`config.mk`:
```
export PLATFORM = asap7
export DESIGN_NAME = sequenciador_chave
export DESIGN_NICKNAME = d
export VERILOG_FILES = /design/src/rtl/sequenciador_chave_pkg.sv /design/src/rtl/sequenciador_chave_funcao_g.sv /design/src/rtl/sequenciador_chave.sv
export SDC_FILE = /design/constraint.sdc
export NUM_CORES = 1
export LEC_CHECK = 0
export ABC_AREA = 1
export BUFFER_PORTS_ARGS = -buffer_cell BUFx2_ASAP7_75t_R
export CAP_MARGIN = 10
export CORE_MARGIN = 1.5
export CORE_UTILIZATION = 60
export CORNER = TC
export CTS_BUF_LIST = BUFx16f_ASAP7_75t_R
export CTS_CLUSTER_DIAMETER = 40
export CTS_CLUSTER_SIZE = 25
export DETAILED_ROUTE_END_ITERATION = 7
export PLACE_DENSITY = 0.88
export SLEW_MARGIN = 20
export SYNTH_ARGS = -nofsm -noshare
export SYNTH_HDL_FRONTEND = slang
export SYNTH_SLANG_ARGS = --single-unit
```
`constraint.sdc`:
```
# times in ps, capacitances in fF
create_clock -name clk -period 550 [get_ports clk]
set_input_delay 82.5 -clock clk [delete_from_list [all_inputs] [get_ports clk]]
set_output_delay 82.5 -clock clk [all_outputs]
set_load 2 [all_outputs]
```
`src/rtl/sequenciador_chave_pkg.sv`:
```
// Shared AES-128 key-schedule constants: word/key widths, S-box, Rcon and the
// sequencer state encoding.
package sequenciador_chave_pkg;

    localparam int AES_WORD_W = 32;
    localparam int AES_KEY_W  = 128;
    localparam int RODADA_W   = 4;

    typedef enum logic [1:0] {
        OCIOSO  = 2'd0,
        EXPANDE = 2'd1,
        FIM     = 2'd2
    } estado_t;

    // Forward AES S-box, entry 0 in the most significant byte.
    localparam logic [0:255][7:0] SBOX = {
        128'h637c777bf26b6fc53001672bfed7ab76,
        128'hca82c97dfa5947f0add4a2af9ca472c0,
        128'hb7fd9326363ff7cc34a5e5f171d83115,
        128'h04c723c31896059a071280e2eb27b275,
        128'h09832c1a1b6e5aa0523bd6b329e32f84,
        128'h53d100ed20fcb15b6acbbe394a4c58cf,
        128'hd0efaafb434d338545f9027f503c9fa8,
        128'h51a3408f929d38f5bcb6da2110fff3d2,
        128'hcd0c13ec5f974417c4a77e3d645d1973,
        128'h60814fdc222a908846eeb814de5e0bdb,
        128'he0323a0a4906245cc2d3ac629195e479,
        128'he7c8376d8dd54ea96c56f4ea657aae08,
        128'hba78252e1ca6b4c6e8dd741f4bbd8b8a,
        128'h703eb5664803f60e613557b986c11d9e,
        128'he1f8981169d98e949b1e87e9ce5528df,
        128'h8ca1890dbfe6426841992d0fb054bb16
    };

    // Round constants indexed by round number; unused slots are zero.
    localparam logic [0:15][7:0] RCON = {
        8'h00, 8'h01, 8'h02, 8'h04, 8'h08, 8'h10, 8'h20, 8'h40,
        8'h80, 8'h1b, 8'h36, 8'h00, 8'h00, 8'h00, 8'h00, 8'h00
    };

    function automatic logic [7:0] sbox_lookup(input logic [7:0] b);
        return SBOX[b];
    endfunction

endpackage

```
`src/rtl/sequenciador_chave_funcao_g.sv`:
```
// Key-schedule g function: RotWord, SubWord and the round-constant XOR.
module funcao_g
    import sequenciador_chave_pkg::*;
(
    input  logic [AES_WORD_W-1:0] palavra,
    input  logic [RODADA_W-1:0]   rodada,
    output logic [AES_WORD_W-1:0] t
);

    logic [AES_WORD_W-1:0] rot_s;
    logic [AES_WORD_W-1:0] sub_s;

    // Rotate left by one byte, then substitute each byte through the S-box
    always_comb begin
        rot_s = {palavra[23:0], palavra[31:24]};
        sub_s = {sbox_lookup(rot_s[31:24]), sbox_lookup(rot_s[23:16]),
                 sbox_lookup(rot_s[15:8]),  sbox_lookup(rot_s[7:0])};
    end

    assign t = sub_s ^ {RCON[rodada], 24'h000000};

endmodule

```
`src/rtl/sequenciador_chave.sv`:
```
// AES-128 round-key sequencer: emits round keys 0..N_RODADAS one per accepted
// handshake, with stall, abort and a completion pulse.
module sequenciador_chave
    import sequenciador_chave_pkg::*;
#(
    parameter int N_RODADAS = 10
) (
    input  logic                 clk,
    input  logic                 rst_n,
    input  logic                 inicio,
    input  logic [AES_KEY_W-1:0] chave,
    input  logic                 cancelar,
    input  logic                 pronto,
    output logic                 valido,
    output logic [AES_KEY_W-1:0] chave_rodada,
    output logic [RODADA_W-1:0]  rodada,
    output logic                 ocupado,
    output logic                 concluido
);

    localparam logic [RODADA_W-1:0] ULTIMA = RODADA_W'(N_RODADAS);

    estado_t               estado_r;
    logic [AES_KEY_W-1:0]  chave_r;
    logic [RODADA_W-1:0]   rodada_r;
    logic                  valido_r;
    logic                  ocupado_r;
    logic                  concluido_r;

    logic [AES_WORD_W-1:0] t_s;
    logic [RODADA_W-1:0]   prox_rodada_s;
    logic [AES_WORD_W-1:0] n0_s, n1_s, n2_s, n3_s;
    logic [AES_KEY_W-1:0]  prox_chave_s;

    assign prox_rodada_s = rodada_r + 4'd1;

    funcao_g u_funcao_g (
        .palavra (chave_r[31:0]),
        .rodada  (prox_rodada_s),
        .t       (t_s)
    );

    // Next round key: XOR chain across the four words of the current key
    always_comb begin
        n0_s         = chave_r[127:96] ^ t_s;
        n1_s         = chave_r[95:64]  ^ n0_s;
        n2_s         = chave_r[63:32]  ^ n1_s;
        n3_s         = chave_r[31:0]   ^ n2_s;
        prox_chave_s = {n0_s, n1_s, n2_s, n3_s};
    end

    // Sequencing FSM: start capture, round stepping, completion pulse and abort
    always_ff @(posedge clk or negedge rst_n) begin
        if (!rst_n) begin
            estado_r    <= OCIOSO;
            chave_r     <= 128'd0;
            rodada_r    <= 4'd0;
            valido_r    <= 1'b0;
            ocupado_r   <= 1'b0;
            concluido_r <= 1'b0;
        end else begin
            case (estado_r)
                OCIOSO: begin
                    concluido_r <= 1'b0;
                    if (inicio && !cancelar) begin
                        estado_r  <= EXPANDE;
                        chave_r   <= chave;
                        rodada_r  <= 4'd0;
                        valido_r  <= 1'b1;
                        ocupado_r <= 1'b1;
                    end else begin
                        valido_r  <= 1'b0;
                        ocupado_r <= 1'b0;
                    end
                end
                EXPANDE: begin
                    if (cancelar) begin
                        estado_r    <= OCIOSO;
                        valido_r    <= 1'b0;
                        ocupado_r   <= 1'b0;
                        concluido_r <= 1'b0;
                    end else if (valido_r && pronto) begin
                        if (rodada_r < ULTIMA) begin
                            chave_r  <= prox_chave_s;
                            rodada_r <= prox_rodada_s;
                        end else begin
                            estado_r    <= FIM;
                            valido_r    <= 1'b0;
                            concluido_r <= 1'b1;
                        end
                    end else begin
                        concluido_r <= 1'b0;
                    end
                end
                FIM: begin
                    // Completion pulse lasts only this state; cancel lands in the same place
                    estado_r    <= OCIOSO;
                    valido_r    <= 1'b0;
                    ocupado_r   <= 1'b0;
                    concluido_r <= 1'b0;
                end
                default: begin
                    estado_r    <= OCIOSO;
                    valido_r    <= 1'b0;
                    ocupado_r   <= 1'b0;
                    concluido_r <= 1'b0;
                end
            endcase
        end
    end

    assign valido       = valido_r;
    assign chave_rodada = chave_r;
    assign rodada       = rodada_r;
    assign ocupado      = ocupado_r;
    assign concluido    = concluido_r;

endmodule

```
==> Word level (Yosys, flattened, before mapping) <==
Memories as Yosys holds them, arrays and structs flattened.
Cells that the tools add are included.
{ "totals": {"rom_bits": 8320, "wordCells": 81, "memories": 5, "in_bits": 133, "ff_bits": 137, "out_inout_bits": 135} }
{ "op_classes": {"order_cmp": 6, "n_reduce_logical": 8, "n_eq_ne": 9, "add_sub_neg": 1, "bitwise_logic": 10, "mux": 36} }
{ "memory_table": {"columns": ["memory", "words", "word_bits", "rd", "rd_clocked_by_memory_dff", "wr", "line_no", "text"], "rows": [
  ["(no name shown)", 256, 8, 1, 0, 0, "sequenciador_chave_pkg.sv:42", "return SBOX[b];"],
  ["(no name shown)", 256, 8, 1, 0, 0, "sequenciador_chave_pkg.sv:42", null],
  ["(no name shown)", 256, 8, 1, 0, 0, "sequenciador_chave_pkg.sv:42", null],
  ["(no name shown)", 256, 8, 1, 0, 0, "sequenciador_chave_pkg.sv:42", null],
  ["(no name shown)", 16, 8, 1, 0, 0, "sequenciador_chave_funcao_g.sv:20", "assign t = sub_s ^ {RCON[rodada], 24'h000000};"]
]} }
{ "op_table": {"columns": ["cell", "n"], "rows": [
  ["2-to-1 mux 128 bit", 4],
  ["case mux 128 bit (2 select lines)", 1],
  ["XOR 32 bit", 5],
  ["2-to-1 mux 8 bit", 10],
  ["greater-or-equal comparator 9 bit (second input constant)", 4],
  ["inverter 8 -> 9 bit", 4],
  ["2-to-1 mux 4 bit", 4],
  ["inequality test 2 bit (second input constant)", 5],
  ["2-to-1 mux 1 bit", 9],
  ["2-to-1 mux 2 bit", 4],
  ["case mux 4 bit (2 select lines)", 1],
  ["inequality test 3 bit (second input constant)", 2],
  ["greater-or-equal comparator 5 bit (second input constant)", 1],
  ["inverter 4 -> 5 bit", 1],
  ["AND reduction 5 bit", 1],
  ["adder 4 x 1 -> 4 bit (second input constant)", 1],
  ["< comparator 4 bit (second input constant)", 1],
  ["inequality test 4 bit (second input constant)", 1],
  ["case mux 1 bit (2 select lines)", 2],
  ["case mux 2 bit (2 select lines)", 1],
  ["AND reduction 3 bit", 1],
  ["equality test 2 x 1 -> 1 bit (second input constant)", 1],
  ["logical AND 1 bit", 2],
  ["zero test 2 bit", 1],
  ["other kinds (3)", 3]
]} }

==> Longest topological paths before layout <==
Gate-level depths: netlist of the first run.
{ "depth": {"ltp_word": 14, "ltp_mapped": 19, "depth_no_buf": 17} }

==> Hierarchy <==
A second synthesis of the first run with hierarchy kept.
{ "hier_totals": {"cells_unflattened": 3666, "area_unflattened_um2": 392.756} }
{ "modules_own_cells": {"columns": ["mod", "cells_per_inst", "seq_area_each_um2", "area_per_inst_um2", "n_inst"], "rows": [
  ["funcao_g", 2317, 0.000, 220.552, 1],
  ["sequenciador_chave", 1349, 51.934, 172.204, 1]
]} }

==> Worst setup path before layout of the first run <==
Ideal clock, no wire load.
{ "synth_path": {"path_kind": "register to register", "start": "register chave_r[8], in the netlist chave_rodada[8]", "end": "register chave_r[22], in the netlist chave_rodada[22]", "path_buffers": 0, "setup_time_ps": 24.6, "path_stages_with_launch": 17, "slack_ps": 121.2, "period_less_slack_ps": 428.8, "t_required_ps": 525.4, "arrival_ps": 404.2, "path_cell_list": "DFFASRHQNx1 -> INVx3 -> NOR2x1 -> NAND2x1 -> NAND2x1 -> AO21x1 -> INVx1 -> NOR2x1 -> OAI21x1 -> NOR2x1 -> INVx1 -> AOI21x1 -> OAI21x1 -> AOI21x1 -> OAI21x1 -> AOI21x1 -> OAI21x1"} }
{ "synth_via": {"elab_chain_len": 13} }
{ "synth_rtl": {"columns": ["element", "line_no", "text"], "rows": [
  ["from (decl)", "sequenciador_chave.sv:24", "logic [AES_KEY_W-1:0] chave_r;"],
  ["from (signal assigned)", "sequenciador_chave.sv:67", "chave_r <= chave;"],
  ["from (signal assigned)", "sequenciador_chave.sv:84", "chave_r <= prox_chave_s;"],
  ["inverter 8 -> 9 bit (implied by the code)", "sequenciador_chave_pkg.sv:42", null],
  ["memory (256 x 8 bit)", null, null],
  ["2-to-1 mux 8 bit (implied by the code) (2 in a row)", "sequenciador_chave_pkg.sv:42", null],
  ["XOR 32 bit", "sequenciador_chave_funcao_g.sv:20", null],
  ["XOR 32 bit", "sequenciador_chave.sv:45", "n0_s = chave_r[127:96] ^ t_s;"],
  ["XOR 32 bit", "sequenciador_chave.sv:46", "n1_s = chave_r[95:64] ^ n0_s;"],
  ["XOR 32 bit", "sequenciador_chave.sv:47", "n2_s = chave_r[63:32] ^ n1_s;"],
  ["XOR 32 bit", "sequenciador_chave.sv:48", "n3_s = chave_r[31:0] ^ n2_s;"],
  ["2-to-1 mux 128 bit", "sequenciador_chave.sv:83", "if (rodada_r < ULTIMA) begin"],
  ["2-to-1 mux 128 bit", "sequenciador_chave.sv:82", "end else if (valido_r && pronto) begin"],
  ["2-to-1 mux 128 bit", "sequenciador_chave.sv:77", "if (cancelar) begin"],
  ["case mux 128 bit (2 select lines)", "sequenciador_chave.sv:62", "case (estado_r)"]
]} }
Every way passes these cells. The select of a mux whose other input is x is not followed.
A chain may end at the register's enable or synchronous reset.

==> Worst setup path after layout of the first run <==
{ "layout_path": {"start": "register chave_r[9], in the netlist chave_rodada[9]", "end": "register chave_r[21], in the netlist chave_rodada[21]"} }
Same word-level chain as after synthesis.

==> impl_results.md, run 1 <==
* Routed wire length at 13.8 mm
* WP data arrival at 580 ps
* Skew-Pair Late Insertion Delay at 68 ps
* Final Critical Period at 538 ps
* Netlist cell types at 45
* Clk sinks at 137
* Period utilization at 97.8%
* Fmax at 1.86 GHz
* Die outline area at 907 µm²
* # rows at 99
* Die Wd at 30.1 µm
* CTS root buffer: BUFx16f
* Max_cap viols at 0
* Crit-path max FO at 27
* Final hold violation count at 0
* M3 routed WL at 6.30 mm
* Synth Instances at 4034
* Cell Chain, Critical Path: BUFx6f -> NAND2x1 -> AOI21x1 -> NAND2x1 -> AND3x1 -> OAI21x1 -> NOR2x1 -> INVx1 -> NAND2x1 -> AOI21x1 -> OAI21x1 -> AOI21x1 -> OAI21x1 -> AOI21x1 -> OAI21x1
* Main synth FF type: DFFASRHQNx1
* Final design utilization at 64.8%
* DP Wirelength at 10.9 mm
* CP startpoint kind: register
* Dpl cells at 4547
* Total CTS buffers at 17
* Drt pass-1 iters at 4
* Overall Global Routing Usage at 17.8%
* Area growth from synthesis to layout at 6.27%
* Commonest cells after routing, fill and taps aside: OAI21x1 (711), AOI21x1 (667), NAND2x1 (520)
* Lkg Pwr at 0.324 µW
* Unrepaired setup endpoints after global routing: false
* Final cell count without fillers at 4579
* Initial Utilization at 61.0%
* First-pass GRT wire length at 20.3 mm
* Total number of vias at 40100
* Sequential power share at 8.4%
* Detail Route M4 WL at 2.88 mm
* Final #Nets at 4451
* Quantity of hold-fixing buffers added after cts at 0
* Clock Path Buffers at 2
* Peak VDD IR at 8230 µV
* GPL Wtd Cong at 0.715
* Psw at 3970 µW
* Switch share at 62.8%
* Largest net degree at the start of global routing at 98
* Core area at 723 µm²
* TritonCTS clock tree: built
* Routed M2 length at 3.68 mm
* Slew margin rel. at 15.2%
* Worst min-delay path class: input pin to asynchronous set/reset pin
* Grt total ovfl at 0
* Critical Path End Type: register
* Clock network fraction of design power at 6.1%
* Clk slew on worst S/H paths at 13 ps
* Number of synthesized register bits at 137
* Wirelength per Cell at 3.01 µm
* Power per cell area at 13500 nW/µm²
* Sequential share of the synthesized area at 11.8%
* Die H at 30.1 µm
* H-tree level count at 4
* Clock skew at 9.25 ps
* Synth Cell Area at 441 µm²
* Initial DRC Count at 787
* Finish-stage setup viols at 0
* Drt via density at 8.77
* Antenna Nets Post-Route at 0
* FF-to-FF path depth at 15
* Post_cts resized at 0
* IO Count at 268
* Setup bufs post-CTS at 0
* Residual DRC at 0
* Worst-margin pin slew at 271 ps
* Input/output buffers at 267
* Max incr delay on CP at 77 ps
* Vias in the first global route at 34900
* Post-Syn Area per Cell at 0.109 µm²
* Most common cell after layout, fill and taps aside: OAI21x1
* Ys async rst share at 100%
* Logic pwr share at 85.5%
* Tot Pwr at 6320 µW
* Crit-path slowest cell: DFFASRHQNx1
* Status: finished, final reports clean
* Slew Limit Fails at 0
* Yosys warns at 1
* Fin Setup TNS at 0 ps
* Antenna diode count at 0
* CP required at 592 ps
* Kind of critical path: register to register
* Layout cell share with drive strength beyond 1 at 18.1%
* Internal power at 2350 µW
sequential cells by signal, indices dropped and copies added, names as in the netlist:
signal / flops
chave_rodada: 128
concluido: 1
estado_r: 2
ocupado: 1
rodada: 4
valido: 1
metrics by stage:
step	cell area, µm²	hold WS, ps	setup slack (ps)
floorplan	447	61.3	121
global placement	462	68.7	37.6
detailed placement	462	68.5	28.7
CTS	469	31.0	32.2
global route	469	25.4	4.23
finish	469	24.8	12.2
final timing paths:
| path | from | end | slack [ps] |
|---|---|---|---|
| worst min-delay path | rst_n | concluido | 25 |
| worst min register to register | chave_rodada[58] | chave_rodada[58] | 69 |
| min in group clk | chave[32] | chave_rodada[32] | 38 |
| worst max register to register | chave_rodada[9] | chave_rodada[21] | 12 |
| max in group asynchronous | rst_n | chave_rodada[77] | 375 |
| worst max-delay path | chave_rodada[9] | chave_rodada[21] | 12 |
power by group through the flow:
stage / Combinational (µW) / Clock (µW) / Sequential, µW
finish: 5400 / 388 / 530
global route: 5560 / 398 / 536
floorplan: 4620 / 0 / 495
global placement: 5220 / 0 / 529
detailed placement: 5280 / 0 / 532
CTS: 5300 / 386 / 528
cell type report:
cell class / instances / area [µm²]
tap: 248 / 7.23
tie: 137 / 5.99
clock buffer: 17 / 5.45
sequential: 137 / 51.9
fill: 3491 / 254
multi-input combinational: 3171 / 342
clock inverter: 15 / 1.28
timing repair buffer: 403 / 34.2
inverter: 451 / 20.8
metal layers:
layer  global-route usage (%)  part of all wire [%]  up-vias
M7                      0.302                  0.20        -
M6                     0.0135                  0.12       10
M5                       6.86                   6.5       35
M4                       9.07                    21      698
M3                       34.2                    46     4845
M2                       37.4                    27    20500
M1                          -                     -    14000
cell families after synthesis:
family	Yosys count	synth area share (%)
buffers and inverters	725	10.7
AND/OR/NAND/NOR	1297	28.9
other	1	0.00992
XOR/XNOR	18	0.654
AO/OA/AOI/OAI	1856	47.9
flip-flops	137	11.8
synth_stat cells, types with 2 or more instances:
cell type / n / area [µm²]
OAI21x1: 711 / 82.9
AOI21x1: 667 / 77.8
NAND2x1: 520 / 45.5
NOR2x1: 419 / 36.7
INVx1: 402 / 17.6
AO21x1: 201 / 17.6
OA21x2: 155 / 15.8
BUFx2: 138 / 10.1
DFFASRHQNx1: 137 / 51.9
NAND3x1: 91 / 14.6
AND2x2: 71 / 6.21
NOR3x1: 63 / 10.1
AO22x1: 62 / 8.14
BUFx3: 47 / 4.11
AND3x1: 45 / 3.94
INVx2: 42 / 2.45
BUFx6f: 38 / 5.54
OR3x1: 38 / 3.32
OAI22x1: 35 / 5.10
NAND2x2: 22 / 3.21
BUFx4f: 19 / 2.22
NOR2x2: 16 / 2.33
XOR2x2: 15 / 2.41
AOI211x1: 13 / 2.27
BUFx5: 13 / 1.52
BUFx4: 9 / 0.919
AOI22x1: 6 / 0.875
BUFx12f: 6 / 1.57
OR2x2: 6 / 0.525
INVx3: 4 / 0.292
AO32x1: 3 / 0.350
BUFx10: 3 / 0.612
XNOR2x2: 3 / 0.481
AND2x4: 2 / 0.292
INVx5: 2 / 0.204
worst max-delay path, delay by kind of cell (launching register included):
kind,cells,cell delay [ps]
and+or+nand+nor,5,184
AOI/OAI and AO/OA,8,178
DFF,1,77
buffers and inverters,2,51
Power figures use the tool's default switching activity.
==> inputs of run 2 (changes only) <==
--- a/config.mk
+++ b/config.mk
@@ -15,6 +15,7 @@
 export CTS_CLUSTER_DIAMETER = 40
 export CTS_CLUSTER_SIZE = 25
 export DETAILED_ROUTE_END_ITERATION = 7
+export GPL_ROUTABILITY_DRIVEN = 0
 export PLACE_DENSITY = 0.88
 export SLEW_MARGIN = 20
 export SYNTH_ARGS = -nofsm -noshare
==> constraint.sdc (replaced) <==
# times in ps, capacitances in fF
create_clock -name clk -period 550 [get_ports clk]
set_input_delay 165 -clock clk [delete_from_list [all_inputs] [get_ports clk]]
set_output_delay 165 -clock clk [all_outputs]
set_load 2 [all_outputs]
==> run 2 against run 1 <==
  * Final cell count fell by 0.20%
  * Utilization did not move
  * Die area did not move
  * Hold slack improved by 45 ps
  * Sequential cell count did not move
  * Count of clock-buffer cells in the layout did not move
  * Sequential power barely moved
  * Highest routed layer unchanged
  * Sequential share of layout area did not move
==> impl_results.md, run 2 (synthesis gave the netlist of run 1 again) <==
* Drt via density at 8.79 (was 8.77)
* Die H at 30.1 µm (unchanged)
* Sequential power share at 8.4% (about the same)
* Power per cell area at 13500 nW/µm² (about the same)
* Layout cell share with drive strength beyond 1 at 18.0% (was 18.1%)
* Lkg Pwr at 0.325 µW (was 0.324 µW)
* Final Critical Period at 538 ps (about the same)
* Internal power at 2350 µW (about the same)
* Grt total ovfl at 0 (unchanged)
* Period utilization at 97.8% (about the same)
* # rows at 99 (unchanged)
* Clock Path Buffers at 2 (unchanged)
* Fmax at 1.86 GHz (about the same)
* Total number of vias at 40200 (was 40100)
* Core area at 723 µm² (unchanged)
* Die Wd at 30.1 µm (unchanged)
* Kind of critical path: register to register (unchanged)
* Switch share at 62.8% (about the same)
* Initial Utilization at 61.0% (unchanged)
* CTS root buffer: BUFx16f (unchanged)
* Vias in the first global route at 35200 (was 34900)
* Critical Path End Type: register (unchanged)
* Drt pass-1 iters at 4 (unchanged)
* Final cell count without fillers at 4570 (was 4579)
* Crit-path max FO at 53 (was 27)
* Clk slew on worst S/H paths at 12 ps (was 13 ps)
* Final #Nets at 4442 (was 4451)
* Overall Global Routing Usage at 17.9% (was 17.8%)
* Psw at 3970 µW (about the same)
* Worst min-delay path class: register to register (was input pin to asynchronous set/reset pin)
* Max incr delay on CP at 73 ps (was 77 ps)
* Reg area at 51.9 µm² (unchanged)
* CP startpoint kind: register (unchanged)
* TritonCTS clock tree: built (unchanged)
* DP Wirelength at 10.9 mm (about the same)
* Status: finished, final reports clean (unchanged)
* Post_cts resized at 0 (unchanged)
* Setup bufs post-CTS at 0 (unchanged)
* First-pass GRT wire length at 20.4 mm (was 20.3 mm)
* Initial DRC Count at 797 (was 787)
* Max reg flops at 128 (unchanged)
* Largest net degree at the start of global routing at 118 (was 98)
* Wirelength per Cell at 3.03 µm (was 3.01 µm)
* Worst-margin pin slew at 265 ps (was 271 ps)
* Area growth from synthesis to layout at 6.27% (unchanged)
* Slew margin rel. at 17.0% (was 15.2%)
* Antenna Nets Post-Route at 0 (unchanged)
* CP bufs+invs at 5 (was 2)
* Most common cell after layout, fill and taps aside: OAI21x1 (unchanged)
* Clock network fraction of design power at 6.0% (was 6.1%)
* Final hold violation count at 0 (unchanged)
* Logic pwr share at 85.6% (was 85.5%)
* Dpl cells at 4535 (was 4547)
* Routed wire length at 13.8 mm (about the same)
* Input/output buffers at 267 (unchanged)
* Unrepaired setup endpoints after global routing: false (unchanged)
* Fillcell total at 3432 (was 3491)
* Clk sinks at 137 (unchanged)
* CP required at 597 ps (was 592 ps)
* Cell family with most CP delay: compound AO/OA/AOI/OAI gates (was simple AND/OR/NAND/NOR gates)
* Crit-path slowest cell: AOI21x1 (was DFFASRHQNx1)
* IO Count at 268 (unchanged)
* Total CTS buffers at 17 (unchanged)
* Fin Setup TNS at 0 ps (unchanged)
* Residual DRC at 0 (unchanged)
* Quantity of hold-fixing buffers added after cts at 0 (unchanged)
* Slew Limit Fails at 0 (unchanged)
* Area of the multi-input gates at 342 µm² (unchanged)
* Cell Chain, Critical Path: BUFx10 -> AOI21x1 -> BUFx3 -> AOI21x1 -> INVx1 -> AOI21x1 -> INVx1 -> AOI21x1 -> AOI21x1 -> NAND2x1 -> NAND3x1 -> AOI21x1 -> INVx2 -> AOI21x1 -> OAI21x1 -> AOI21x1 -> OAI21x1 (was BUFx6f -> NAND2x1 -> AOI21x1 -> NAND2x1 -> AND3x1 -> OAI21x1 -> NOR2x1 -> INVx1 -> NAND2x1 -> AOI21x1 -> OAI21x1 -> AOI21x1 -> OAI21x1 -> AOI21x1 -> OAI21x1)
* Skew-Pair Late Insertion Delay at 74 ps (was 68 ps)
* Antenna diode count at 0 (unchanged)
* Commonest cells after routing, fill and taps aside: OAI21x1 (711), AOI21x1 (667), NAND2x1 (520) (unchanged)
* Max_cap viols at 0 (unchanged)
* Peak VDD IR at 8000 µV (was 8230 µV)
* Finish-stage setup viols at 0 (unchanged)
* Die outline area at 907 µm² (unchanged)
* Clock skew at 17.3 ps (was 9.25 ps)
* WP data arrival at 585 ps (was 580 ps)
* Final design utilization at 64.8% (unchanged)
* Most used cell, CP: AOI21x1
* H-tree level count at 4 (unchanged)
## run 2: through the flow
stage	instance area, µm²	total power [µW]	setup slack (ps)	hold slack, ps
2_1_floorplan	447	5120	101	66.0
3_3_place_gp	461	5740	38.3	68.4
3_5_place_dp	461	5810	35.4	68.9
4_1_cts	467	6190	30.1	69.0
5_1_grt	469	6480	7.16	70.6
6_report	469	6310	12.2	69.5
## run 2: layout make-up
class | instances | area share [%]
clock buffer | 17 | 1.16
clock inverter | 15 | 0.230
inverter | 451 | 4.44
multi-input combinational | 3171 | 72.9
sequential | 137 | 11.1
tap | 248 | 1.54
tie | 137 | 1.28
timing repair buffer | 394 | 7.35
## run 2: worst register-to-register path: stages, from the launching register on
cell and delay (ps):
DFFASRHQNx1 71, BUFx10 44, AOI21x1 102, BUFx3 41, AOI21x1 15, INVx1 21, AOI21x1 17, INVx1 19
AOI21x1 13, AOI21x1 16, NAND2x1 22, NAND3x1 29, AOI21x1 32, INVx2 22, AOI21x1 16, OAI21x1 18
AOI21x1 12, OAI21x1 15
## run 2: path summary, 6_finish.rpt
| check | cells after the start | slack, ps | from | end |
|---|---|---|---|---|
| min in group asynchronous | 1 | 102 | rst_n | concluido |
| worst min register to register | 1 | 70 | chave_rodada[58] | chave_rodada[58] |
| worst max-delay path | 17 | 12 | chave_rodada[19] | chave_rodada[27] |
| max in group asynchronous | 2 | 336 | rst_n | chave_rodada[100] |
| worst max register to register | 17 | 12 | chave_rodada[19] | chave_rodada[27] |
| worst min-delay path | 1 | 70 | chave_rodada[58] | chave_rodada[58] |
## run 2: power by group through the flow
stage / logic (µW) / clock network (µW) / registers (µW)
2_1_floorplan: 4620 / 0 / 495
3_3_place_gp: 5210 / 0 / 529
3_5_place_dp: 5270 / 0 / 532
4_1_cts: 5290 / 377 / 528
5_1_grt: 5550 / 388 / 536
6_report: 5410 / 377 / 530
## run 2: per-layer routing
| metal | vias up | track usage (%) | wire length (µm) |
|---|---|---|---|
| M6 | 6 | 0.0809 | 28 |
| M3 | 4750 | 34.6 | 6390 |
| M4 | 723 | 9.23 | 2870 |
| M1 | 14000 | - | - |
| M7 | - | 0.555 | 38 |
| M2 | 20600 | 37.4 | 3660 |
| M5 | 44 | 6.55 | 852 |
==> inputs of run 3 (changes only) <==
==> constraint.sdc (replaced) <==
# times in ps, capacitances in fF
create_clock -name clk -period 510 [get_ports clk]
set_input_delay 153 -clock clk [delete_from_list [all_inputs] [get_ports clk]]
set_output_delay 153 -clock clk [all_outputs]
set_load 2 [all_outputs]
==> run 3 against run 2 <==
  * The run now ends with negative setup slack unresolved
  * Global-route usage rose by 0.24 points
  * Hold slack got worse by 0.74 ps
  * Die area stayed put
  * Sequential share of layout area decreased by 0.30 points
  * Clock skew grew 0.35 ps
  * Count of clock-buffer cells in the layout is the same
  * Sequential cell count is the same
  * Register-to-register slack got worse by 25 ps
  * Highest routed layer unchanged
==> impl_results.md, run 3 (synthesis gave the netlist of run 1 again) <==
* M2 Resource Use GR at 38.4% (was 37.4%)
* Clk slew on worst S/H paths at 14 ps (was 12 ps)
* Fin Setup TNS at -68.5 ps (was 0 ps)
* CP startpoint kind: register (unchanged)
* Clk sinks at 137 (unchanged)
* Lkg Pwr at 0.341 µW (was 0.325 µW)
* TritonCTS clock tree: built (unchanged)
* Tot Pwr at 7020 µW (was 6310 µW)
* Quantity of hold-fixing buffers added after cts at 0 (unchanged)
* Final Critical Period at 523 ps (was 538 ps)
* Max incr delay on CP at 75 ps (was 73 ps)
* Commonest cells after routing, fill and taps aside: OAI21x1 (711), AOI21x1 (667), NAND2x1 (499) (was OAI21x1 (711), AOI21x1 (667), NAND2x1 (520))
* Area growth from synthesis to layout at 9.20% (was 6.27%)
* Reg-to-Reg Start: chave_rodada[10] (was chave_rodada[19])
* Skew-Pair Late Insertion Delay at 75 ps (was 74 ps)
* Drt via density at 8.86 (was 8.79)
* Slew margin rel. at 30.4% (was 17.0%)
* Max_cap viols at 0 (unchanged)
* Antenna Nets Post-Route at 0 (unchanged)
* CTS root buffer: BUFx16f (unchanged)
* M3 routed WL at 6.56 mm (was 6.39 mm)
* Clock skew at 17.7 ps (was 17.3 ps)
* FF-to-FF path depth at 16 (was 17)
* Final hold violation count at 0 (unchanged)
* Largest net degree at the start of global routing at 99 (was 118)
* Core area at 723 µm² (unchanged)
* Hold Crit Start: chave_rodada[58] (unchanged)
* Kind of critical path: register to register (unchanged)
* Most used cell, CP: OAI21x1 (was AOI21x1)
* Hold Path End: chave_rodada[58] (unchanged)
* Cell Chain, Critical Path: BUFx10 -> NAND2x1 -> NAND2x1 -> NOR2x1 -> NOR2x1 -> NOR2x1 -> OAI21x1 -> NOR2x1 -> OAI21x1 -> INVx2 -> OAI21x1 -> AOI21x1 -> NOR3x1 -> OAI21x1 -> AOI21x1 -> OAI21x1 (was BUFx10 -> AOI21x1 -> BUFx3 -> AOI21x1 -> INVx1 -> AOI21x1 -> INVx1 -> AOI21x1 -> AOI21x1 -> NAND2x1 -> NAND3x1 -> AOI21x1 -> INVx2 -> AOI21x1 -> OAI21x1 -> AOI21x1 -> OAI21x1)
* Input/output buffers at 267 (unchanged)
* Peak VDD IR at 7190 µV (was 8000 µV)
* Initial Utilization at 61.0% (unchanged)
* Layout cell share with drive strength beyond 1 at 20.3% (was 18.0%)
* Die outline area at 907 µm² (unchanged)
* Clock Path Buffers at 2 (unchanged)
* Placed Area at 465 µm² (was 461 µm²)
* Hold depth at 1 (unchanged)
* Period utilization at 103% (was 97.8%)
* Final #Nets at 4530 (was 4442)
* Overall Global Routing Usage at 18.2% (was 17.9%)
* Fillcell total at 3249 (was 3432)
* Antenna diode count at 0 (unchanged)
* Reg2Reg Capture Point: chave_rodada[23] (was chave_rodada[27])
* Critical Path End Type: register (unchanged)
* IO Count at 268 (unchanged)
* Final design utilization at 66.6% (was 64.8%)
* Unrepaired setup endpoints after global routing: true (was false)
* Max reg flops at 128 (unchanged)
* WP data arrival at 566 ps (was 585 ps)
* M3 Track Usage GR at 35.0% (was 34.6%)
* CP required at 553 ps (was 597 ps)
* Routed wire length at 14.2 mm (was 13.8 mm)
* Residual DRC at 0 (unchanged)
* Crit-path max FO at 29 (was 53)
* Crit-path slowest cell: NAND2x1 (was AOI21x1)
* Detail Route M4 WL at 2.95 mm (was 2.87 mm)
* Die H at 30.1 µm (unchanged)
* Grt total ovfl at 0 (unchanged)
* First-pass GRT wire length at 20.6 mm (was 20.4 mm)
* Fmax at 1.91 GHz (was 1.86 GHz)
* Failing checks: negative setup slack
* Top Usage Layer GRT: M2 (unchanged)
* Total CTS buffers at 17 (unchanged)
* Die Wd at 30.1 µm (unchanged)
* Worst min-delay path class: register to register (unchanged)
* Most common cell after layout, fill and taps aside: OAI21x1 (unchanged)
* H-tree level count at 4 (unchanged)
* Routed M2 length at 3.75 mm (was 3.66 mm)
* Drt pass-1 iters at 4 (unchanged)
* Vias in the first global route at 35600 (was 35200)
* # rows at 99 (unchanged)
* DP Wirelength at 11.0 mm (was 10.9 mm)
* Total number of vias at 41300 (was 40200)
* Reg2reg setup slack at -13 ps (was 12 ps)
* Worst-margin pin slew at 223 ps (was 265 ps)
* Pre-CTS setup slack at 1.76 ps (was 35.4 ps)
* Design Area, Final at 482 µm² (was 469 µm²)
* Final WS setup at -12.8 ps (was 12.2 ps)
* Initial DRC Count at 813 (was 797)
* Slew Limit Fails at 0 (unchanged)
* Finish-stage setup viols at 10 (was 0)
* M4 Usage GRT at 8.87% (was 9.23%)
* Wirelength per Cell at 3.06 µm (was 3.03 µm)
* Status: finished, violations left (was finished, final reports clean)
* Power per cell area at 14600 nW/µm² (was 13500 nW/µm²)
run 3: per-stage QoR:
step | instances | hold slack (ps)
final | 4658 | 68.8
after CTS | 4609 | 69.1
after detailed placement | 4575 | 69.1
after global placement | 4575 | 68.4
after floorplan | 4170 | 66.0
after global routing | 4658 | 71.4
run 3: worst max path at each step:
stage	from	endpoint	slack, ps	cells past startpoint
after floorplan	cancelar	chave_rodada[38]	73	10
after detailed placement	chave_rodada[8]	chave_rodada[16]	2	17
final	chave_rodada[10]	chave_rodada[23]	-13	16
after global placement	chave_rodada[8]	chave_rodada[16]	7	17
after CTS	chave_rodada[25]	chave_rodada[4]	3	16
after global routing	chave_rodada[25]	chave_rodada[5]	-12	16
run 3: report_power, final:
part	switching, µW	total [µW]	internal [µW]
Clock	201	451	250
Combinational	4040	6010	1970
Sequential	138	559	421
run 3: repair_timing:
action,CTS,global route
setup buffers,2,47
hold endpoints to repair,0,0
gates resized for setup,1,42
pin swaps,1,18
endpoints found under the setup margin,2,49
run 3: worst max-delay path: cells and delay by family, from the launching register on:
family | cells | cell delay (ps)
and+or+nand+nor | 7 | 213
AOI/OAI and AO/OA | 7 | 129
DFF | 1 | 68
buffers and inverters | 2 | 54
run 3: per-layer routing:
metal | share of wire (%) | up-vias
M5 | 6.5 | 53
M3 | 46 | 4941
M6 | 0.20 | 12
M4 | 21 | 815
M2 | 26 | 21300
M7 | 0.18 | -
M1 | - | 14200
run 3: area by class of cell:
| type | count | area, µm² | area share (%) |
|---|---|---|---|
| Tap cell | 248 | 7.23 | 1.50 |
| Sequential cell | 137 | 51.9 | 10.8 |
| Timing Repair Buffer | 482 | 43.3 | 8.98 |
| Tie cell | 137 | 5.99 | 1.24 |
| Multi-Input combinational cell | 3171 | 343 | 71.3 |
| Clock buffer | 17 | 5.45 | 1.13 |
| Clock inverter | 15 | 3.25 | 0.675 |
| Inverter | 451 | 21.1 | 4.39 |
